$ cat src/rtl/i2c_slave_transmit_controller_if.sv
// Handshake, byte-writer, bit-reader and status signals of the I2C
// slave-transmit sequencer, grouped so the controller and its user share one bundle.
interface i2c_slave_transmit_controller_if #(
  parameter int COUNT_WIDTH = 8
);
  logic                   start;
  logic                   bus_stop;
  logic [7:0]             tx_data;
  logic                   tx_valid;
  logic                   tx_ready;
  logic                   wb_enable;
  logic                   wb_data;
  logic                   wb_load;
  logic                   wb_finish;
  logic                   rb_enable;
  logic                   rb_data;
  logic                   rb_finish;
  logic                   scl_stretch;
  logic                   busy;
  logic                   done;
  logic                   abort;
  logic                   nack;
  logic [COUNT_WIDTH-1:0] byte_count;

  modport slave (
    input  start, bus_stop, tx_data, tx_valid, wb_load, wb_finish, rb_data, rb_finish,
    output tx_ready, wb_enable, wb_data, rb_enable, scl_stretch, busy, done, abort,
           nack, byte_count
  );

  modport master (
    output start, bus_stop, tx_data, tx_valid, wb_load, wb_finish, rb_data, rb_finish,
    input  tx_ready, wb_enable, wb_data, rb_enable, scl_stretch, busy, done, abort,
           nack, byte_count
  );
endinterface

$ cat src/rtl/i2c_slave_transmit_controller.sv
// Slave-transmit (master-read) sequencer: fetches bytes from user logic, feeds the
// serial byte writer, collects the master's ACK and stretches SCL while starved.
module i2c_slave_transmit_controller #(
  parameter int COUNT_WIDTH    = 8,
  parameter int TIMEOUT_CYCLES = 1024
) (
  input logic                            clock,
  input logic                            reset_n,
  i2c_slave_transmit_controller_if.slave bus
);

  localparam int               TMO_W    = (TIMEOUT_CYCLES > 1) ? $clog2(TIMEOUT_CYCLES) : 1;
  localparam bit               TMO_EN   = (TIMEOUT_CYCLES > 0);
  localparam logic [TMO_W-1:0] TMO_LAST = (TIMEOUT_CYCLES > 0) ? TMO_W'(TIMEOUT_CYCLES - 1)
                                                               : {TMO_W{1'b0}};

  typedef enum logic [1:0] {
    ST_IDLE = 2'd0,
    ST_WAIT = 2'd1,
    ST_SEND = 2'd2,
    ST_ACK  = 2'd3
  } state_t;

  state_t                 state_q,   state_d;
  logic [7:0]             shift_q,   shift_d;
  logic [COUNT_WIDTH-1:0] count_q,   count_d;
  logic                   nack_q,    nack_d;
  logic                   stretch_q, stretch_d;
  logic                   busy_q,    busy_d;
  logic [TMO_W-1:0]       tmo_q,     tmo_d;

  logic load_s;
  logic rb_en_s;
  logic done_s;
  logic abort_s;

  function automatic logic [COUNT_WIDTH-1:0] sat_inc(input logic [COUNT_WIDTH-1:0] v);
    if (v == {COUNT_WIDTH{1'b1}}) begin
      return v;
    end else begin
      return v + COUNT_WIDTH'(1);
    end
  endfunction

  // Next-state, datapath updates and per-cycle strobes; bus_stop outranks every other event.
  always_comb begin
    state_d = state_q;
    shift_d = shift_q;
    count_d = count_q;
    nack_d  = nack_q;
    tmo_d   = {TMO_W{1'b0}};
    load_s  = 1'b0;
    rb_en_s = 1'b0;
    done_s  = 1'b0;
    abort_s = 1'b0;

    case (state_q)
      ST_IDLE: begin
        if (bus.start && !bus.bus_stop) begin
          count_d = {COUNT_WIDTH{1'b0}};
          nack_d  = 1'b0;
          load_s  = bus.tx_valid;
          shift_d = bus.tx_valid ? bus.tx_data : shift_q;
          state_d = bus.tx_valid ? ST_SEND : ST_WAIT;
        end else begin
          state_d = ST_IDLE;
        end
      end

      ST_WAIT: begin
        if (bus.bus_stop) begin
          abort_s = 1'b1;
          state_d = ST_IDLE;
        end else if (bus.tx_valid) begin
          load_s  = 1'b1;
          shift_d = bus.tx_data;
          state_d = ST_SEND;
        end else if (TMO_EN && (tmo_q == TMO_LAST)) begin
          abort_s = 1'b1;
          state_d = ST_IDLE;
        end else begin
          tmo_d = tmo_q + TMO_W'(1);
        end
      end

      ST_SEND: begin
        if (bus.bus_stop) begin
          abort_s = 1'b1;
          state_d = ST_IDLE;
        end else if (bus.wb_finish) begin
          count_d = sat_inc(count_q);
          rb_en_s = 1'b1;
          state_d = ST_ACK;
        end else if (bus.wb_load) begin
          shift_d = {shift_q[6:0], 1'b0};
        end else begin
          shift_d = shift_q;
        end
      end

      ST_ACK: begin
        if (bus.bus_stop) begin
          abort_s = 1'b1;
          state_d = ST_IDLE;
        end else if (bus.rb_finish && bus.rb_data) begin
          nack_d  = 1'b1;
          done_s  = 1'b1;
          state_d = ST_IDLE;
        end else if (bus.rb_finish) begin
          load_s  = bus.tx_valid;
          shift_d = bus.tx_valid ? bus.tx_data : shift_q;
          state_d = bus.tx_valid ? ST_SEND : ST_WAIT;
        end else begin
          state_d = ST_ACK;
        end
      end

      default: begin
        state_d = ST_IDLE;
      end
    endcase

    stretch_d = (state_d == ST_WAIT);
    busy_d    = (state_d != ST_IDLE);
  end

  // State and status registers; reset drops SCL stretching immediately.
  always_ff @(posedge clock or negedge reset_n) begin
    if (!reset_n) begin
      state_q   <= ST_IDLE;
      shift_q   <= 8'h00;
      count_q   <= {COUNT_WIDTH{1'b0}};
      nack_q    <= 1'b0;
      stretch_q <= 1'b0;
      busy_q    <= 1'b0;
      tmo_q     <= {TMO_W{1'b0}};
    end else begin
      state_q   <= state_d;
      shift_q   <= shift_d;
      count_q   <= count_d;
      nack_q    <= nack_d;
      stretch_q <= stretch_d;
      busy_q    <= busy_d;
      tmo_q     <= tmo_d;
    end
  end

  // The writer sees the new MSB already in the cycle the byte is accepted.
  assign bus.tx_ready    = load_s;
  assign bus.wb_enable   = load_s;
  assign bus.wb_data     = load_s ? bus.tx_data[7] : shift_q[7];
  assign bus.rb_enable   = rb_en_s;
  assign bus.scl_stretch = stretch_q;
  assign bus.busy        = busy_q;
  assign bus.done        = done_s;
  assign bus.abort       = abort_s;
  assign bus.nack        = nack_q;
  assign bus.byte_count  = count_q;

endmodule

$ cat src/flat_wrapper.sv
// flat-port wrapper written by rule: the top's interface ports become plain ports
module i2c_slave_transmit_controller_flat 
#(
  parameter int COUNT_WIDTH    = 8,
  parameter int TIMEOUT_CYCLES = 1024
)
  (clock, reset_n, bus_start, bus_bus_stop, bus_tx_data, bus_tx_valid, bus_wb_load, bus_wb_finish, bus_rb_data, bus_rb_finish, bus_tx_ready, bus_wb_enable, bus_wb_data, bus_rb_enable, bus_scl_stretch, bus_busy, bus_done, bus_abort, bus_nack, bus_byte_count);
  i2c_slave_transmit_controller_if #(.COUNT_WIDTH(COUNT_WIDTH)) bus_i ();
  input logic clock;
  input logic reset_n;
  input wire logic [$bits(bus_i.start)-1:0] bus_start;
  input wire logic [$bits(bus_i.bus_stop)-1:0] bus_bus_stop;
  input wire logic [$bits(bus_i.tx_data)-1:0] bus_tx_data;
  input wire logic [$bits(bus_i.tx_valid)-1:0] bus_tx_valid;
  input wire logic [$bits(bus_i.wb_load)-1:0] bus_wb_load;
  input wire logic [$bits(bus_i.wb_finish)-1:0] bus_wb_finish;
  input wire logic [$bits(bus_i.rb_data)-1:0] bus_rb_data;
  input wire logic [$bits(bus_i.rb_finish)-1:0] bus_rb_finish;
  output wire logic [$bits(bus_i.tx_ready)-1:0] bus_tx_ready;
  output wire logic [$bits(bus_i.wb_enable)-1:0] bus_wb_enable;
  output wire logic [$bits(bus_i.wb_data)-1:0] bus_wb_data;
  output wire logic [$bits(bus_i.rb_enable)-1:0] bus_rb_enable;
  output wire logic [$bits(bus_i.scl_stretch)-1:0] bus_scl_stretch;
  output wire logic [$bits(bus_i.busy)-1:0] bus_busy;
  output wire logic [$bits(bus_i.done)-1:0] bus_done;
  output wire logic [$bits(bus_i.abort)-1:0] bus_abort;
  output wire logic [$bits(bus_i.nack)-1:0] bus_nack;
  output wire logic [$bits(bus_i.byte_count)-1:0] bus_byte_count;
  assign bus_i.start = bus_start;
  assign bus_i.bus_stop = bus_bus_stop;
  assign bus_i.tx_data = bus_tx_data;
  assign bus_i.tx_valid = bus_tx_valid;
  assign bus_i.wb_load = bus_wb_load;
  assign bus_i.wb_finish = bus_wb_finish;
  assign bus_i.rb_data = bus_rb_data;
  assign bus_i.rb_finish = bus_rb_finish;
  assign bus_tx_ready = bus_i.tx_ready;
  assign bus_wb_enable = bus_i.wb_enable;
  assign bus_wb_data = bus_i.wb_data;
  assign bus_rb_enable = bus_i.rb_enable;
  assign bus_scl_stretch = bus_i.scl_stretch;
  assign bus_busy = bus_i.busy;
  assign bus_done = bus_i.done;
  assign bus_abort = bus_i.abort;
  assign bus_nack = bus_i.nack;
  assign bus_byte_count = bus_i.byte_count;
  i2c_slave_transmit_controller #(.COUNT_WIDTH(COUNT_WIDTH), .TIMEOUT_CYCLES(TIMEOUT_CYCLES)) u_core (.clock(clock), .reset_n(reset_n), .bus(bus_i));
endmodule
$ cat config.mk
export PLATFORM = ihp-sg13g2
export DESIGN_NAME = i2c_slave_transmit_controller_flat
export DESIGN_NICKNAME = d
export VERILOG_FILES = /design/src/rtl/i2c_slave_transmit_controller_if.sv /design/src/rtl/i2c_slave_transmit_controller.sv /design/src/flat_wrapper.sv
export SDC_FILE = /design/constraint.sdc
export NUM_CORES = 1
export LEC_CHECK = 0
export BUFFER_PORTS_ARGS = -buffer_cell sg13g2_buf_2
export CAP_MARGIN = 20
export CORE_UTILIZATION = 50
export CTS_BUF_LIST = sg13g2_buf_4
export DETAILED_ROUTE_END_ITERATION = 7
export PLACE_DENSITY = 0.74
export SETUP_SLACK_MARGIN = 0.3
export SYNTH_ARGS = -nofsm -noshare
export SYNTH_HDL_FRONTEND = slang
export SYNTH_SLANG_ARGS = --single-unit
$ cat constraint.sdc
create_clock -name clock -period 2.1 [get_ports clock]
set_input_delay 0.105 -clock clock [delete_from_list [all_inputs] [get_ports clock]]
set_output_delay 0.105 -clock clock [all_outputs]
set_load 0.005 [all_outputs]
$ cat ihp-sg13g2_excerpts/config.mk
# From ihp-sg13g2/config.mk (excerpt)
# The design's config.mk overrides what is set with ?=.
export DONT_USE_CELLS += \
sg13g2_lgcp_1 \
sg13g2_sighold \
sg13g2_slgcp_1 \
sg13g2_dfrbp_2
export CORE_MARGIN ?= 17.5
export PLACE_DENSITY ?= 0.65
export MIN_ROUTING_LAYER    ?= Metal2
export MAX_ROUTING_LAYER    ?= Metal5
$ cat ihp-sg13g2_excerpts/tech.lef
# From ihp-sg13g2/lef/sg13g2_tech.lef (excerpt)
LAYER Metal2
  TYPE ROUTING ;
  DIRECTION VERTICAL ;
  PITCH 0.48 ;
  WIDTH 0.20 ;
END Metal2
LAYER Metal3
  TYPE ROUTING ;
  DIRECTION HORIZONTAL ;
  PITCH 0.42 ;
  WIDTH 0.20 ;
END Metal3
LAYER Metal4
  TYPE ROUTING ;
  DIRECTION VERTICAL ;
  PITCH 0.48 ;
  WIDTH 0.20 ;
END Metal4
LAYER Metal5
  TYPE ROUTING ;
  DIRECTION HORIZONTAL ;
  PITCH 0.42 ;
  WIDTH 0.20 ;
END Metal5
# From ihp-sg13g2/lef/sg13g2_stdcell.lef (excerpt)
SITE CoreSite
  CLASS CORE ;
  SIZE 0.48 BY 3.78 ;
END CoreSite
$ cat ihp-sg13g2_excerpts/setRC.tcl
# From ihp-sg13g2/setRC.tcl (excerpt)
# kohm/um and pF/um, for estimates until the routed wires are extracted.
set_layer_rc -layer Metal2 -resistance 2.53519E-03 -capacitance 1.69121E-04
set_layer_rc -layer Metal3 -resistance 1.54329E-03 -capacitance 1.82832E-04
set_layer_rc -layer Metal4 -resistance 6.31424E-04 -capacitance 1.66454E-04
set_layer_rc -layer Metal5 -resistance 6.84051E-04 -capacitance 8.57431E-05
set_wire_rc -signal -resistance 2.07259E-03 -capacitance 1.73072E-04
set_wire_rc -clock -resistance 2.48603E-03 -capacitance 1.44812E-04
$ cat ihp-sg13g2_excerpts/cells.lib
/* Excerpt of the cell library that the flow read, with its values unchanged. It holds, for a
   selection of cell families, the type with the most instances after synthesis of the first run. It
   also covers part of the worst setup path after synthesis of the first run. Some of that path's
   arcs have their delay table, with only the index points near the path's slews and loads. Of an
   arc's conditions, only those that set its delay on the path are kept. Everything else is left
   out. */
/* ihp-sg13g2/lib/sg13g2_stdcell_typ_1p20V_25C.lib */
library (sg13g2_stdcell_typ_1p20V_25C) {
  delay_model : table_lookup;
  capacitive_load_unit (1,pf);
  leakage_power_unit : "1pW";
  time_unit : "1ns";
  voltage_unit : "1V";
  nom_temperature : 25;
  nom_voltage : 1.2;
  operating_conditions (sg13g2_stdcell_typ_1p20V_25C) {
    process : 1;
    temperature : 25;
    voltage : 1.2;
  }
  lu_table_template (TIMING_DELAY_7x7ds1) {
    variable_1 : input_net_transition;
    variable_2 : total_output_net_capacitance;
  }
  cell (sg13g2_and4_1) {
    area : 14.5152;
    pin (X) {
      direction : "output";
      function : "(A*B*C*D)";
      timing () {
        related_pin : "A";
        timing_sense : positive_unate;
        timing_type : combinational;
        cell_rise (TIMING_DELAY_7x7ds1) {
          index_1 ("0.0186, 0.0966, 0.174");
          index_2 ("0.001, 0.0234");
          values ( \
            "0.113783, 0.19665", \
            "0.14386, 0.227413", \
            "0.168425, 0.252895" \
          );
        }
      }
    }
    pin (A) {
      direction : "input";
      capacitance : 0.00236977;
    }
    pin (B) {
      direction : "input";
      capacitance : 0.00249579;
    }
    pin (C) {
      direction : "input";
      capacitance : 0.00249119;
    }
    pin (D) {
      direction : "input";
      capacitance : 0.00249915;
    }
  }
  cell (sg13g2_buf_2) {
    area : 9.072;
    pin (X) {
      direction : "output";
      function : "A";
      timing () {
        related_pin : "A";
        timing_sense : positive_unate;
        timing_type : combinational;
        cell_rise (TIMING_DELAY_7x7ds1) {
          index_1 ("0.0186, 0.0966, 0.174");
          index_2 ("0.001, 0.0468");
          values ( \
            "0.0560683, 0.126202", \
            "0.0935084, 0.164723", \
            "0.117733, 0.190429" \
          );
        }
      }
    }
    pin (A) {
      direction : "input";
      capacitance : 0.00261926;
    }
  }
  cell (sg13g2_dfrbpq_1) {
    area : 48.9888;
    cell_leakage_power : 510.516;
    pin (Q) {
      direction : "output";
      function : "IQ";
      timing () {
        related_pin : "CLK";
        timing_sense : non_unate;
        timing_type : rising_edge;
        cell_rise (TIMING_DELAY_7x7ds1) {
          index_1 ("0.0186, 0.0966");
          index_2 ("0.0234, 0.039, 0.0648");
          values ( \
            "0.221556, 0.264872, 0.336742", \
            "0.259702, 0.303134, 0.374646" \
          );
        }
      }
    }
    pin (CLK) {
      direction : "input";
      capacitance : 0.00276968;
    }
    pin (D) {
      direction : "input";
      capacitance : 0.00141962;
    }
    pin (RESET_B) {
      direction : "input";
      capacitance : 0.00508666;
    }
    ff (IQ,IQN) {
      clear : "RESET_B'";
      clocked_on : "CLK";
      next_state : "D";
    }
  }
  cell (sg13g2_mux2_1) {
    area : 18.144;
    pin (X) {
      direction : "output";
      function : "(!S*A0)+(S*A1)";
      timing () {
        related_pin : "S";
        timing_sense : negative_unate;
        timing_type : combinational;
        when : "(A0 * !A1)";
        cell_fall (TIMING_DELAY_7x7ds1) {
          index_1 ("0.0186, 0.0966");
          index_2 ("0.001, 0.0234");
          values ( \
            "0.138607, 0.204684", \
            "0.171992, 0.237997" \
          );
        }
      }
    }
    pin (A0) {
      direction : "input";
      capacitance : 0.00278055;
    }
    pin (A1) {
      direction : "input";
      capacitance : 0.00288461;
    }
    pin (S) {
      direction : "input";
      capacitance : 0.00505031;
    }
  }
  cell (sg13g2_nand2_1) {
    area : 7.2576;
    cell_leakage_power : 81.2456;
    pin (Y) {
      direction : "output";
      function : "!(A*B)";
    }
    pin (A) {
      direction : "input";
      capacitance : 0.00288593;
    }
    pin (B) {
      direction : "input";
      capacitance : 0.00297812;
    }
  }
  cell (sg13g2_nand3_1) {
    area : 9.072;
    pin (Y) {
      direction : "output";
      function : "!(A*B*C)";
      timing () {
        related_pin : "C";
        timing_sense : negative_unate;
        timing_type : combinational;
        cell_rise (TIMING_DELAY_7x7ds1) {
          index_1 ("0.0186, 0.0966");
          index_2 ("0.001, 0.0234, 0.039");
          values ( \
            "0.0313866, 0.0958941, 0.139441", \
            "0.0617536, 0.139592, 0.184045" \
          );
        }
      }
    }
    pin (A) {
      direction : "input";
      capacitance : 0.00287977;
    }
    pin (B) {
      direction : "input";
      capacitance : 0.00300949;
    }
    pin (C) {
      direction : "input";
      capacitance : 0.00297917;
    }
  }
  cell (sg13g2_nor2_1) {
    area : 7.2576;
    cell_leakage_power : 82.9235;
    pin (Y) {
      direction : "output";
      function : "!(A+B)";
    }
    pin (A) {
      direction : "input";
      capacitance : 0.00304068;
    }
    pin (B) {
      direction : "input";
      capacitance : 0.00291906;
    }
  }
}
After elaboration in Yosys (flattened, before gate mapping). Cells that the tools add are included. Widths: inputs -> output; s select.

Register bits: 31. Bits in latches: 0. Bits in writable memories: 0. ROM bits: 0. Input bits: 17. Output and inout port bits: 17. Word-level logic and storage cells: 90. Memories: 0.

Add/sub/neg operators: 2. $mul: 0. Div/mod/pow operators: 0. Order comparisons: 0. Equality and inequality tests: 17. Shift operators: 0. Mux-type cells: 53. Bitwise gates (word level): 0. Reductions and logical operators: 11.

Operators with widths (number): $mux 8 (13); $mux 10 (4); $pmux 8 s4 (1); $mux 1 (20); $mux 2 (10); $ne 2x2->1 const B (9); $pmux 8 s2 (1); $add 10x1->10 const B (1); $eq 10x10->1 const B (1); $add 8x1->8 const B (1); $eq 8x8->1 const B (1); $pmux 2 s4 (1); $reduce_and 8->1 (1); $reduce_bool 2->1 (3); $reduce_and 5->1 (1); $eq 2x1->1 const B (2); $eq 2x2->1 const B (2); $ne 2x1->1 const B (2); $pmux 1 s2 (2); $reduce_and 4->1 (1); $pmux 1 s3 (1); $logic_and 1x1->1 (2); $logic_not 2->1 (1); $reduce_or 2->1 (1); $logic_not 1->1 (1).

Logic depth before layout (Yosys ltp). Gate-level depths: netlist of the first run.

Depth in word-level cells: 6. Mapped depth: 8. Depth with buffers taken out: 5.

Worst setup path after synthesis of the first run. OpenSTA, ideal clock, no wires.

Path kind: reg2reg. Start point: register u_core.count_q[0] (netlist: u_core.bus.byte_count[0]). End point: register u_core.count_q[2] (netlist: u_core.bus.byte_count[2]). Setup time: 0.122 ns. Arrival time: 0.917 ns. Required time: 1.978 ns. Slack: 1.061 ns. Stages on the path, launching flop included: 7. Path buffers: 1. Period minus slack after synthesis: 1.039 ns. Cells stage by stage: dfrbpq_1 -> and4_1 -> buf_2 -> nand4_1 -> and2_1 -> nand3_1 -> mux2_1.

Word-level cells in the longest chain between the ends: 5. Elaborated cells between the ends (all ways): 8. Classes of those cells: add/sub (1); eq/ne (2); mux (4); reduce/logical (1).

RTL lines: start: declaration (RTL line i2c_slave_transmit_controller.sv:26) `logic [COUNT_WIDTH-1:0] count_q, count_d;`; start signal: assignment (RTL line i2c_slave_transmit_controller.sv:132) `count_q <= {COUNT_WIDTH{1'b0}};`; start signal: assignment (RTL line i2c_slave_transmit_controller.sv:140) `count_q <= count_d;`; $add 8x1->8 (RTL line i2c_slave_transmit_controller.sv:41) `return v + COUNT_WIDTH'(1);`; $mux 8 (RTL line i2c_slave_transmit_controller.sv:38) `if (v == {COUNT_WIDTH{1'b1}}) begin`; $mux 8 (RTL line i2c_slave_transmit_controller.sv:90) `end else if (bus.wb_finish) begin`; $mux 8 (RTL line i2c_slave_transmit_controller.sv:87) `if (bus.bus_stop) begin`; $pmux 8 s2 (RTL line i2c_slave_transmit_controller.sv:57) `case (state_q)`.

Several ways; a longest one is shown, not always the timed one. The select of a mux whose other input is x is not followed. A chain may end at the register's enable or synchronous reset.

Final worst setup path of the first run.
Start point: register u_core.state_q[1]. End point: output port bus_wb_data.

Word-level cells in the longest chain between the ends: 3. Elaborated cells between the ends (all ways): 5. Classes of those cells: eq/ne (2); mux (2); reduce/logical (1).

RTL lines: start: declaration (RTL line i2c_slave_transmit_controller.sv:24) `state_t state_q, state_d;`; start signal: assignment (RTL line i2c_slave_transmit_controller.sv:138) `state_q <= state_d;`; $eq 2x2->1 (tied with other cells) (RTL line i2c_slave_transmit_controller.sv:57); $pmux 1 s3 * (RTL line i2c_slave_transmit_controller.sv:57); $mux 1 * (RTL line i2c_slave_transmit_controller.sv:151) `assign bus.wb_data = load_s ? bus.tx_data[7] : shift_q[7];`; end: declaration (RTL line flat_wrapper.sv:21) `output wire logic [$bits(bus_i.wb_data)-1:0] bus_wb_data;`.

Mark *: on every way between the ends. The rest lies on a longest branch, timed or not.

Cells and area after synthesis of the first run, for the excerpt's cell types.
Cells by type: dfrbpq_1 (number 31, area 1518.7 um2); nor2_1 (number 22, area 159.7 um2); nand2_1 (number 21, area 152.4 um2); nand3_1 (number 15, area 136.1 um2); mux2_1 (number 2, area 36.3 um2); and4_1 (number 2, area 29.0 um2); buf_2 (number 2, area 18.1 um2); types not in the excerpt (23) (number 96, area 952.5 um2); all cells (number 191, area 3002.8 um2).

Slew, load and delay along the worst setup path after synthesis of the first run. OpenSTA, ideal clock, no wires.

Path kind: reg2reg. Launch clock arrival: 0.0000 ns.

Arc by arc: dfrbpq_1 (timing arc CLK->Q, edge in and out rise->rise, input slew 0.0000 ns, load capacitance 0.0255 pF, arc delay 0.2182 ns, arrival at the output 0.2182 ns); and4_1 (timing arc A->X, edge in and out rise->rise, input slew 0.1115 ns, load capacitance 0.0027 pF, arc delay 0.1548 ns, arrival at the output 0.3730 ns); buf_2 (timing arc A->X, edge in and out rise->rise, input slew 0.0388 ns, load capacitance 0.0191 pF, arc delay 0.0935 ns, arrival at the output 0.4666 ns); nand4_1 (timing arc C->Y, edge in and out rise->fall, input slew 0.0507 ns, load capacitance 0.0055 pF, arc delay 0.1257 ns, arrival at the output 0.5923 ns); and2_1 (timing arc B->X, edge in and out fall->fall, input slew 0.1079 ns, load capacitance 0.0088 pF, arc delay 0.1209 ns, arrival at the output 0.7131 ns); nand3_1 (timing arc C->Y, edge in and out fall->rise, input slew 0.0398 ns, load capacitance 0.0051 pF, arc delay 0.0521 ns, arrival at the output 0.7652 ns); mux2_1 (timing arc S->X, edge in and out rise->fall, input slew 0.0472 ns, load capacitance 0.0014 pF, arc delay 0.1521 ns, arrival at the output 0.9173 ns).

Arrival time: 0.9173 ns. Required time: 1.9783 ns. Slack: 1.0609 ns.

==> results by group, run 1 <==
Logic synthesis
  – Distinct cell type count after synthesis: 30
  – Post-synthesis cell area: 3003 µm²
  – Ranking of synthesized cells by area: dfrbpq_1 (51%), o21ai_1 (5.4%), nor2_1 (5.3%), nand2_1 (5.1%), a21oi_1 (4.5%)
  – Cell count after synthesis: about 190
  – Synth area leader: dfrbpq_1
  – Mapped Nets: 208
  – Ys Warns: 1
  – #FFs+latches synth: 31
  – Share of the synthesized area in the top cell type: between 50% and 60%
  – Seq/Total Area, Yosys: 50.57%
  – Post-Syn Area per Cell: 15.72 µm²

Power
  – Comb power frac: 10.4%
  – Leak: 161.7 nW
  – Power Density: about 390 nW/µm²
  – Power share of the clock group: a little over a fifth
  – Worst VDD drop: around 3.5 mV
  – Total power: ~1.3 mW
  – Flop pwr share: 68.0%
  – Net Sw Power: roughly 0.23 mW
  – Internal Power: 1.104 mW
  – Sw Ratio: about 17%

Worst setup path
  – Worst Path Arrival: 1.46 ns
  – Worst r2r src: u_core.state_q[0]
  – Largest fanout on the critical path: 7
  – R2R depth: 5
  – Critical path origin: u_core.state_q[1]
  – CP required: 2.00 ns
  – Worst setup path class: reg2out
  – CP Launch Type: flop
  – Reg-to-Reg End: u_core.shift_q[6]
  – R2r setup slk: slightly below 0.9 ns
  – Worst Setup End Kind: output port

Final layout
  – Most common cell after layout, fill and taps aside: buf_2
  – Layout Utilization: 59.13%
  – Most frequent cells in the layout: buf_2 (33), dfrbpq_1 (31), nor2_1 (22)
  – Fillers: 328
  – Share of cells above drive strength 1: 19.07%
  – Fin nets: 254
  – Multi-input gate area: 1363 µm²
  – Synthesis-to-finish area growth: 14.32%
  – Ant. Diodes: 0
  – Sequential Area: 1519 µm²
  – Finished layout cell area: 3433 µm²
  – Fin cells: 236

Timing
  – Slew @ Worst Pin: 0.3367 ns
  – Final period util: 74.73%
  – Slew HR: 86.57%
  – Clock skew: 0.003391 ns
  – Final Hold Fails: 0
  – Hold_ws: between 0.06 and 0.07 ns
  – Pins over their fanout limit: 0
  – Final setup fails: 0
  – Setup TNS: 0 ns
  – Tmin final: 1.569 ns
  – Fin. max-slew vios: 0
  – RSZ-0062 raised after global routing: no
  – Fmax: approximately 640 MHz
  – Setup WS post-layout: 0.5307 ns

Place
  – DP HPWL: roughly 3900 µm
  – I/O Buffers: 33
  – Placed inst area: 3297 µm²
  – Dpl ws: just under 0.8 ns
  – GPL Wtd Cong: 0.5232
  – Inst Count DP: about 230

Drt
  – Routed Antenna Nets: 0
  – WL Metal3: 2432 µm
  – Highest Signal Layer: Metal5
  – Vias per inst: 5.924
  – Wire length per cell: between 20 and 25 µm
  – Routed length on Metal2: 2566 µm
  – 1st-iter DRT viols: 53
  – Metal4 WL: just under 60 µm
  – Routed WL: 5069 µm
  – Via count: 1398
  – 1st-pass router iterations: 6
  – Drt drc: 0

Floorplan
  – Num rows: 20
  – I/O pins: 34
  – Die height: 112.5 µm
  – Die width: 112.5 µm
  – Initial cell density of the core: 51.72%
  – Core Area: between 5000 and 6000 µm²
  – Tap cells: 0
  – Die area: 12660 µm²

Min path
  – Hold path endpoint: u_core.shift_q[0]
  – Hold Path Class: in2reg
  – Hold path depth: 3
  – HP Start: bus_tx_data[0]

Clocking
  – Worst skew pair latency: about 0.22 ns
  – Num CTS Buffers: 9
  – H-tree depth: 3
  – Clk slew on worst S/H paths: 0.04 ns
  – Setup Buffers After CTS: 0
  – Num Clock Sinks: 31
  – Max Root-Sink Buffers: 2
  – Root buf cell: buf_4
  – Hold buffer count at CTS: 0
  – CTS tree: built
  – CTS resizes: 0

Run
  – Max-cap viol count: 0

Global route
  – Pin count of the biggest net entering global routing: 9
  – Initial antenna violation count: 0
  – Tot GR Track Use: roughly 6%
  – Number of global-route vias before repair: ~1.4k
  – Global-route wire length before repair: 8150 µm
  – Final global-route overflow total: 0

Status
  – Status: complete, no violations
==> state kept, by name (all words and copies together), names as in the netlist <==
signal and count:
u_core.tmo_q 10, u_core.shift_q 8, u_core.state_q 2, u_core.bus.nack 1, u_core.bus.busy 1, u_core.bus.scl_stretch 1, u_core.bus.byte_count 8
==> synthesized netlist by cell type, drive strengths merged <==
cell type	count
or2	2
and4	2
or4	1
nor3	2
inv	8
and2	12
nand2b	6
nand4	2
a22oi	1
nor4	2
nor2	22
a21oi	16
dfrbpq	31
or3	1
mux2	2
xor2	4
nor2b	5
nand3	15
and3	1
buf	8
o21ai	18
a21o	1
nand2	21
nand3b	4
xnor2	4
==> cell type report <==
type / instances / share of cell area [%]
Inverter: 8 / 1.269
Multi-Input combinational cell: 144 / 39.69
Timing Repair Buffer: 43 / 10.84
Clock inverter: 1 / 0.1586
Clock buffer: 9 / 3.806
Sequential cell: 31 / 44.24
==> how the worst max path moves through the flow <==
stage / to / slack (ns) / depth (start not counted)
2_1_floorplan: u_core.bus.byte_count[2] / 1.06 / 6
3_3_place_gp: bus_wb_data / 0.84 / 6
3_5_place_dp: bus_wb_data / 0.78 / 6
4_1_cts: bus_wb_data / 0.52 / 6
5_1_grt: bus_wb_data / 0.33 / 6
6_report: bus_wb_data / 0.53 / 6
==> power by group through the flow <==
stage	clock [mW]	combinational, mW	sequential [mW]
after CTS	0.298	0.140	0.909
after global placement	0	0.137	0.914
after detailed placement	0	0.140	0.917
after global routing	0.323	0.160	0.912
after floorplan	0	0.0888	0.910
final	0.288	0.139	0.908
==> cells by family after synthesis <==
group,after synthesis,synth area share [%]
AO/OA/AOI/OAI,36,11.24
XOR/XNOR,8,3.867
buffers and inverters,16,4.048
flip-flops,31,50.57
multiplexers,2,1.208
AND/OR/NAND/NOR,98,29.06
==> critical path: stages (launching register included) <==
cell and delay (ns):
dfrbpq_1 0.22, buf_1 0.15, nor2b_1 0.21, nand3_1 0.14
o21ai_1 0.23, mux2_1 0.21, buf_2 0.08
==> layer usage <==
metal / track usage (%) / vias up
Metal4: 0.07669 / 2
Metal5: 0 / -
Metal1: - / 761
Metal3: 10.43 / 21
Metal2: 14.11 / 614
(Power assumes the default switching activity.)
==> run 2, diff against run 1 <==
--- a/config.mk
+++ b/config.mk
@@ -5,12 +5,13 @@
 export SDC_FILE = /design/constraint.sdc
 export NUM_CORES = 1
 export LEC_CHECK = 0
+export ABC_AREA = 1
 export BUFFER_PORTS_ARGS = -buffer_cell sg13g2_buf_2
 export CAP_MARGIN = 20
 export CORE_UTILIZATION = 50
 export CTS_BUF_LIST = sg13g2_buf_4
 export DETAILED_ROUTE_END_ITERATION = 7
-export PLACE_DENSITY = 0.74
+export PLACE_DENSITY = 0.77
 export SETUP_SLACK_MARGIN = 0.3
 export SYNTH_ARGS = -nofsm -noshare
 export SYNTH_HDL_FRONTEND = slang
==> constraint.sdc (replaced) <==
create_clock -name clock -period 1.3 [get_ports clock]
set_input_delay 0.065 -clock clock [delete_from_list [all_inputs] [get_ports clock]]
set_output_delay 0.065 -clock clock [all_outputs]
set_load 0.005 [all_outputs]
==> run 2 against run 1 <==
Against the previous run:
- total power up 88%
- sequential cell count unchanged
- sequential power increased by 66%
- worst setup slack lost 0.52 ns
- global-route usage rose by 1.6 points
- hold slack got worse by 0.016 ns
- clock power is 84% higher
- core utilization increased by 21 points
- design area increased by 27%
- clock skew increased by 0.0067 ns
==> results by group, run 2 <==
Status
  – Status: complete, no violations (unchanged)

Global route
  – Number of global-route vias before repair: 1676 (was 1432)
  – Tot GR Track Use: 7.660% (was 6.050%)
  – Final global-route overflow total: 0 (unchanged)
  – Initial antenna violation count: 0 (unchanged)
  – Global-route wire length before repair: 10360 µm (was 8150 µm)
  – Pin count of the biggest net entering global routing: 9 (unchanged)

Worst setup path
  – Critical path origin: u_core.tmo_q[1] (was u_core.state_q[1])
  – R2R depth: 12 (was 5)
  – R2r setup slk: 0.01 ns (was 0.88 ns)
  – CP required: 1.39 ns (was 2.00 ns)
  – Reg-to-Reg End: u_core.tmo_q[7] (was u_core.shift_q[6])
  – Worst r2r src: u_core.tmo_q[1] (was u_core.state_q[0])
  – Worst Path Arrival: 1.38 ns (was 1.46 ns)
  – Largest fanout on the critical path: 2 (was 7)
  – CP Launch Type: flop (unchanged)
  – Worst Setup End Kind: flop (was output port)
  – Worst setup path class: reg2reg (was reg2out)

Clocking
  – Clk slew on worst S/H paths: 0.04 ns (about the same)
  – CTS tree: built (unchanged)
  – Worst skew pair latency: 0.23 ns (was 0.22 ns)
  – Root buf cell: buf_4 (unchanged)
  – Num Clock Sinks: 31 (unchanged)
  – Num CTS Buffers: 9 (unchanged)
  – Max Root-Sink Buffers: 2 (unchanged)
  – H-tree depth: 3 (unchanged)

Floorplan
  – Core Area: 5481 µm² (was 5806 µm²)
  – Tap cells: 0 (unchanged)
  – Die width: 111.9 µm (was 112.5 µm)
  – Die height: 111.9 µm (was 112.5 µm)
  – Initial cell density of the core: 53.89% (was 51.72%)
  – Die area: 12510 µm² (was 12660 µm²)
  – Num rows: 19 (was 20)
  – I/O pins: 34 (unchanged)

Drt
  – Via count: 1974 (was 1398)
  – Wire length per cell: 23.99 µm (was 21.48 µm)
  – Metal4 WL: 576 µm (was 59 µm)
  – WL Metal3: 3020 µm (was 2432 µm)
  – 1st-pass router iterations: 4 (was 6)
  – Drt drc: 0 (unchanged)
  – Vias per inst: 5.910 (was 5.924)
  – Routed Antenna Nets: 0 (unchanged)
  – Routed length on Metal2: 4414 µm (was 2566 µm)
  – Routed WL: 8011 µm (was 5069 µm)
  – 1st-iter DRT viols: 131 (was 53)

Logic synthesis
  – Ys Warns: 1 (unchanged)
  – Seq/Total Area, Yosys: 51.41% (was 50.57%)
  – Ranking of synthesized cells by area: dfrbpq_1 (51%), nand2_1 (9.3%), nor2_1 (7.4%), inv_1 (6.3%), nor3_1 (4.9%) (was dfrbpq_1 (51%), o21ai_1 (5.4%), nor2_1 (5.3%), nand2_1 (5.1%), a21oi_1 (4.5%))
  – Post-Syn Area per Cell: 13.93 µm² (was 15.72 µm²)
  – Mapped Nets: 229 (was 208)
  – Post-synthesis cell area: 2954 µm² (was 3003 µm²)
  – #FFs+latches synth: 31 (unchanged)
  – Ys flop type: dfrbpq_1 (unchanged)
  – Share of the synthesized area in the top cell type: 51.41% (was 50.57%)
  – Distinct cell type count after synthesis: 18 (was 30)
  – Most numerous cell in the Yosys netlist: nand2_1 (was dfrbpq_1)
  – Commonest cells post-synth: nand2_1 (38), inv_1 (34), dfrbpq_1 (31) (was dfrbpq_1 (31), nor2_1 (22), nand2_1 (21))
  – Cell count after synthesis: 212 (was 191)
  – Synth area leader: dfrbpq_1 (unchanged)

Timing
  – Pins over their fanout limit: 0 (unchanged)
  – RSZ-0062 raised after global routing: yes (was no)
  – Slew HR: 90.22% (was 86.57%)
  – Fin. max-slew vios: 0 (unchanged)
  – Setup WS post-layout: 0.01469 ns (was 0.5307 ns)
  – Clock skew: 0.01007 ns (was 0.003391 ns)
  – Tmin final: around 1.3 ns
  – Fmax: 778.0 MHz
  – Slew @ Worst Pin: 0.2452 ns (was 0.3367 ns)
  – Final period util: 98.87%
  – Final setup fails: 0 (unchanged)
  – Final Hold Fails: 0 (unchanged)

Final layout
  – Synthesis-to-finish area growth: 48.16% (was 14.32%)
  – Ant. Diodes: 0 (unchanged)
  – Share of cells above drive strength 1: 41.92% (was 19.07%)
  – Most flops, register: u_core.tmo_q (unchanged)
  – Max reg flops: 10 (unchanged)
  – Finished layout cell area: 4376 µm² (was 3433 µm²)
  – Most common cell after layout, fill and taps aside: buf_1 (was buf_2)
  – Most frequent cells in the layout: buf_1 (56), buf_2 (45), inv_1 (31), nand2_2 (31), dfrbpq_1 (24) (was buf_2 (33), dfrbpq_1 (31), nor2_1 (22))
  – Fin nets: 346 (was 254)

Power
  – Leak: 104.8 nW (was 161.7 nW)
  – Power Density: 573.8 nW/µm² (was 389.1 nW/µm²)
  – Worst VDD drop: 3.140 mV (was 3.466 mV)
  – Total power: 2.511 mW (was 1.336 mW)

Min path
  – Hold path depth: 3 (unchanged)
  – Hold path endpoint: u_core.bus.nack (was u_core.shift_q[0])
  – Hold Path Class: in2reg (unchanged)
  – HP Start: bus_rb_data (was bus_tx_data[0])

Place
  – I/O Buffers: 33 (unchanged)
  – Dpl ws: 0.1113 ns (was 0.7776 ns)
  – Placed inst area: 3328 µm² (was 3297 µm²)
  – DP HPWL: 4113 µm (was 3950 µm)
  – GPL Wtd Cong: 0.4851 (was 0.5232)

Run
  – Max-cap viol count: 0 (unchanged)
run 2: changes by cell type after synthesis, sizes merged, moves of 6 or more:
| cell | before | now |
|---|---|---|
| nor2 | 22 | 30 |
| inv | 8 | 34 |
| nand2 | 21 | 42 |
| and2 | 12 | 1 |
| nor3 | 2 | 19 |
| nand2b | 6 | 0 |
run 2: where the power goes:
group | total [mW] | switching [mW] | internal, mW
clock | 0.531 | 0.262 | 0.270
sequential | 1.51 | 0.0307 | 1.48
combinational | 0.469 | 0.265 | 0.204
run 2: logic make-up after synthesis:
| group | after synthesis | synth area share (%) |
|---|---|---|
| and+or+nand+nor | 112 | 31.45 |
| DFF | 31 | 51.41 |
| buffers and inverters | 39 | 7.863 |
| AOI/OAI and AO/OA | 30 | 9.274 |
run 2: layout make-up:
| class | instances | area [µm²] |
|---|---|---|
| Clock buffer | 9 | 130.6 |
| Clock inverter | 7 | 38.10 |
| Fill cell | 213 | 1105 |
| Inverter | 34 | 210.5 |
| Multi-Input combinational cell | 142 | 1432 |
| Sequential cell | 31 | 1531 |
| Timing Repair Buffer | 111 | 1034 |
run 2: per-stage QoR:
step           TNS, ns  std cells  utilization [%]  hold slack, ns
6_report             0        334            79.84         0.05434
5_1_grt        -0.4052        334            79.84         0.03807
4_1_cts              0        316            72.03         0.04150
3_5_place_dp         0        253            60.71          0.2459
3_3_place_gp         0        253            60.71          0.2503
2_1_floorplan        0        212                -          0.1620
run 2: worst max-delay path, cell delays in order (launching register included):
cell and delay, ns:
dfrbpq_2 0.20, nand2_2 0.06, nor3_2 0.12, nand3_1 0.12, buf_1 0.10, buf_1 0.07, buf_1 0.07, buf_1 0.07
buf_1 0.07, buf_2 0.09, nor2_2 0.08, nor2_2 0.05, nor3_2 0.07
run 2: layer usage:
| layer | global-route usage, % | share of wire, % | vias up |
|---|---|---|---|
| Metal4 | 0.2312 | 7.2 | 0 |
| Metal5 | 0 | 0 | - |
| Metal2 | 21.39 | 55 | 926 |
| Metal3 | 10.46 | 38 | 113 |
| Metal1 | - | - | 935 |
run 2: timing repair:
action	CTS	global route
pin swaps	17	24
resized for setup	27	68
hold buffers	1	0
hold endpoints to repair	1	0
endpoints found under the setup margin	26	33
setup buffers	46	18
run 2: worst max path at each step:
stage / slack (ns) / depth (start not counted) / end
finish: 0.01 / 12 / u_core.tmo_q[7]
CTS: 0.06 / 7 / bus_abort
detailed placement: 0.11 / 8 / u_core.bus.byte_count[3]
global route: -0.10 / 11 / u_core.tmo_q[8]
floorplan: 0.28 / 8 / u_core.bus.byte_count[7]
global placement: 0.16 / 8 / u_core.bus.byte_count[5]
==> run 3, diff against run 2 <==
--- a/config.mk
+++ b/config.mk
@@ -11,7 +11,7 @@
 export CORE_UTILIZATION = 50
 export CTS_BUF_LIST = sg13g2_buf_4
 export DETAILED_ROUTE_END_ITERATION = 7
-export PLACE_DENSITY = 0.77
+export PLACE_DENSITY = 0.76
 export SETUP_SLACK_MARGIN = 0.3
 export SYNTH_ARGS = -nofsm -noshare
 export SYNTH_HDL_FRONTEND = slang
==> run 3 against run 2 <==
Against the previous run:
- maximum frequency increased by 0.87%
- global-route usage decreased by 0.63 points
- first-iteration DRC count decreased by 31%
- largest power group unchanged
- final cell count decreased by 6.3%
- hold slack got worse by 0.013 ns
- largest cell class unchanged
- clock skew decreased by 0.0011 ns
- combinational power decreased by 0.9%
- die area unchanged
==> results by group, run 3 (synthesis results as in run 2) <==
Worst setup path
  – Largest fanout on the critical path: 4 (was 2)
  – R2R depth: 10 (was 12)
  – Worst setup path class: reg2reg (unchanged)
  – CP Launch Type: flop (unchanged)
  – Worst Path Arrival: 1.37 ns (was 1.38 ns)
  – Worst Setup End Kind: flop (unchanged)
  – R2r setup slk: 0.03 ns (was 0.01 ns)
  – CP required: 1.39 ns (about the same)

Floorplan
  – Die width: 111.9 µm (unchanged)
  – Initial cell density of the core: 53.89% (unchanged)
  – Num rows: 19 (unchanged)
  – Die area: 12510 µm² (unchanged)
  – Core Area: 5481 µm² (unchanged)
  – I/O pins: 34 (unchanged)
  – Tap cells: 0 (unchanged)
  – Die height: 111.9 µm (unchanged)

Timing
  – Slew HR: 90.31% (was 90.22%)
  – Hold_ws: 0.04106 ns (was 0.05434 ns)
  – Setup TNS: 0 ns (unchanged)
  – Setup WS post-layout: 0.02572 ns (was 0.01469 ns)
  – Final setup fails: 0 (unchanged)
  – Pins over their fanout limit: 0 (unchanged)
  – Fmax: 784.8 MHz (was 778.0 MHz)
  – Slew @ Worst Pin: 0.2429 ns (was 0.2452 ns)
  – Final Hold Fails: 0 (unchanged)
  – RSZ-0062 raised after global routing: yes (unchanged)
  – Clock skew: 0.008948 ns (was 0.01007 ns)
  – Final period util: 98.02% (was 98.87%)
  – Fin. max-slew vios: 0 (unchanged)
  – Tmin final: 1.274 ns (was 1.285 ns)

Final layout
  – Max reg flops: 10 (unchanged)
  – Finished layout cell area: 4160 µm² (was 4376 µm²)
  – Most flops, register: u_core.tmo_q (unchanged)
  – Layout Utilization: 75.90% (was 79.84%)
  – Fin cells: 313 (was 334)
  – Most common cell after layout, fill and taps aside: buf_2 (was buf_1)
  – Ant. Diodes: 0 (unchanged)
  – Synthesis-to-finish area growth: 40.85% (was 48.16%)
  – Share of cells above drive strength 1: 41.21% (was 41.92%)
  – Fin nets: 325 (was 346)
  – Most frequent cells in the layout: buf_2 (46), buf_1 (35), inv_1 (33) (was buf_1 (56), buf_2 (45), inv_1 (31), nand2_2 (31), dfrbpq_1 (24))

Drt
  – 1st-iter DRT viols: 91 (was 131)
  – Drt drc: 0 (unchanged)
  – 1st-pass router iterations: 4 (unchanged)
  – Routed Antenna Nets: 0 (unchanged)
  – Vias per inst: 5.537 (was 5.910)
  – Routed WL: 6895 µm (was 8011 µm)
  – Wire length per cell: 22.03 µm (was 23.99 µm)
  – Via count: 1733 (was 1974)

Clocking
  – Max Root-Sink Buffers: 2 (unchanged)
  – Num CTS Buffers: 9 (unchanged)
  – Num Clock Sinks: 31 (unchanged)
  – CTS tree: built (unchanged)
  – H-tree depth: 3 (unchanged)
  – Clk slew on worst S/H paths: 0.04 ns (about the same)
  – Root buf cell: buf_4 (unchanged)
  – Worst skew pair latency: 0.23 ns (about the same)

Global route
  – Final global-route overflow total: 0 (unchanged)
  – Initial antenna violation count: 0 (unchanged)
  – Pin count of the biggest net entering global routing: 9 (unchanged)
  – Global-route wire length before repair: 9576 µm (was 10360 µm)
  – Tot GR Track Use: 7.028% (was 7.660%)
  – Number of global-route vias before repair: 1618 (was 1676)

Status
  – Status: complete, no violations (unchanged)

Place
  – Inst Count DP: 252 (was 253)
  – I/O Buffers: 33 (unchanged)
  – Dpl ws: 0.1132 ns (was 0.1113 ns)
  – Placed inst area: 3308 µm² (was 3328 µm²)
  – GPL Wtd Cong: 0.4812 (was 0.4851)
  – DP HPWL: 3989 µm (was 4113 µm)

Power
  – Power Density: 600.1 nW/µm² (was 573.8 nW/µm²)
  – Total power: 2.497 mW (was 2.511 mW)
  – Leak: 111.4 nW (was 104.8 nW)
  – Worst VDD drop: 7.930 mV (was 3.140 mV)

Min path
  – Hold Path Class: in2reg (unchanged)
  – Hold path depth: 3 (unchanged)

Run
  – Max-cap viol count: 0 (unchanged)
-- run 3: changes by cell type in the layout (fill, tap and decap cells not counted), moves of 2 or more --
cell / before / now
nor3_2: 13 / 9
dfrbpq_1: 24 / 21
inv_2: 8 / 5
dfrbpq_2: 7 / 10
nor3_1: 6 / 10
nor2_2: 12 / 4
buf_1: 56 / 35
inv_1: 31 / 33
nor2_1: 18 / 26
-- run 3: path summary, 6_finish.rpt --
| path | to | start |
|---|---|---|
| setup / recovery | u_core.bus.busy | u_core.tmo_q[2] |
| hold reg to reg | u_core.bus.nack | u_core.bus.nack |
| setup reg to reg | u_core.bus.busy | u_core.tmo_q[2] |
| min in group asynchronous | u_core.bus.scl_stretch | reset_n |
| hold / removal | u_core.shift_q[0] | bus_tx_data[0] |
| max in group asynchronous | u_core.tmo_q[7] | reset_n |
-- run 3: cell type report --
cell class              instances  area, µm²
clock buffers                   9      130.6
clock inverters                 7      38.10
fillers                       243       1321
multi-input cells             142       1370
flip-flops and latches         31       1537
inverters                      34      210.5
repair buffers                 90      874.5
-- run 3: timing repair --
item / in CTS / in global routing
pin swaps: 17 / 30
setup endpoints to repair: 26 / 35
hold buffers: 0 / 0
endpoints found under the hold margin: 0 / 0
setup buffers: 33 / 12
resized for setup: 24 / 62
-- run 3: layer usage --
metal | wire length (µm) | global-route usage (%) | vias up | part of all wire (%)
Metal1 | - | - | 899 | -
Metal2 | 3709 | 18.07 | 768 | 54
Metal3 | 2756 | 10.72 | 66 | 40
Metal4 | 428 | 0.2697 | 0 | 6.2
Metal5 | 0 | 0 | - | 0
-- run 3: worst max-delay path: stages, from the launching register on --
cell,delay (ns)
dfrbpq_2,0.19
inv_2,0.04
nor3_2,0.12
nand3_1,0.17
nor3_2,0.12
nand3_1,0.14
buf_1,0.10
buf_1,0.06
buf_2,0.07
nand2_2,0.05
nand3_1,0.09
-- run 3: report_power, final --
group	internal, mW	switching (mW)
clock network	0.269	0.252
registers	1.48	0.0296
logic	0.207	0.258
total	1.96	0.540
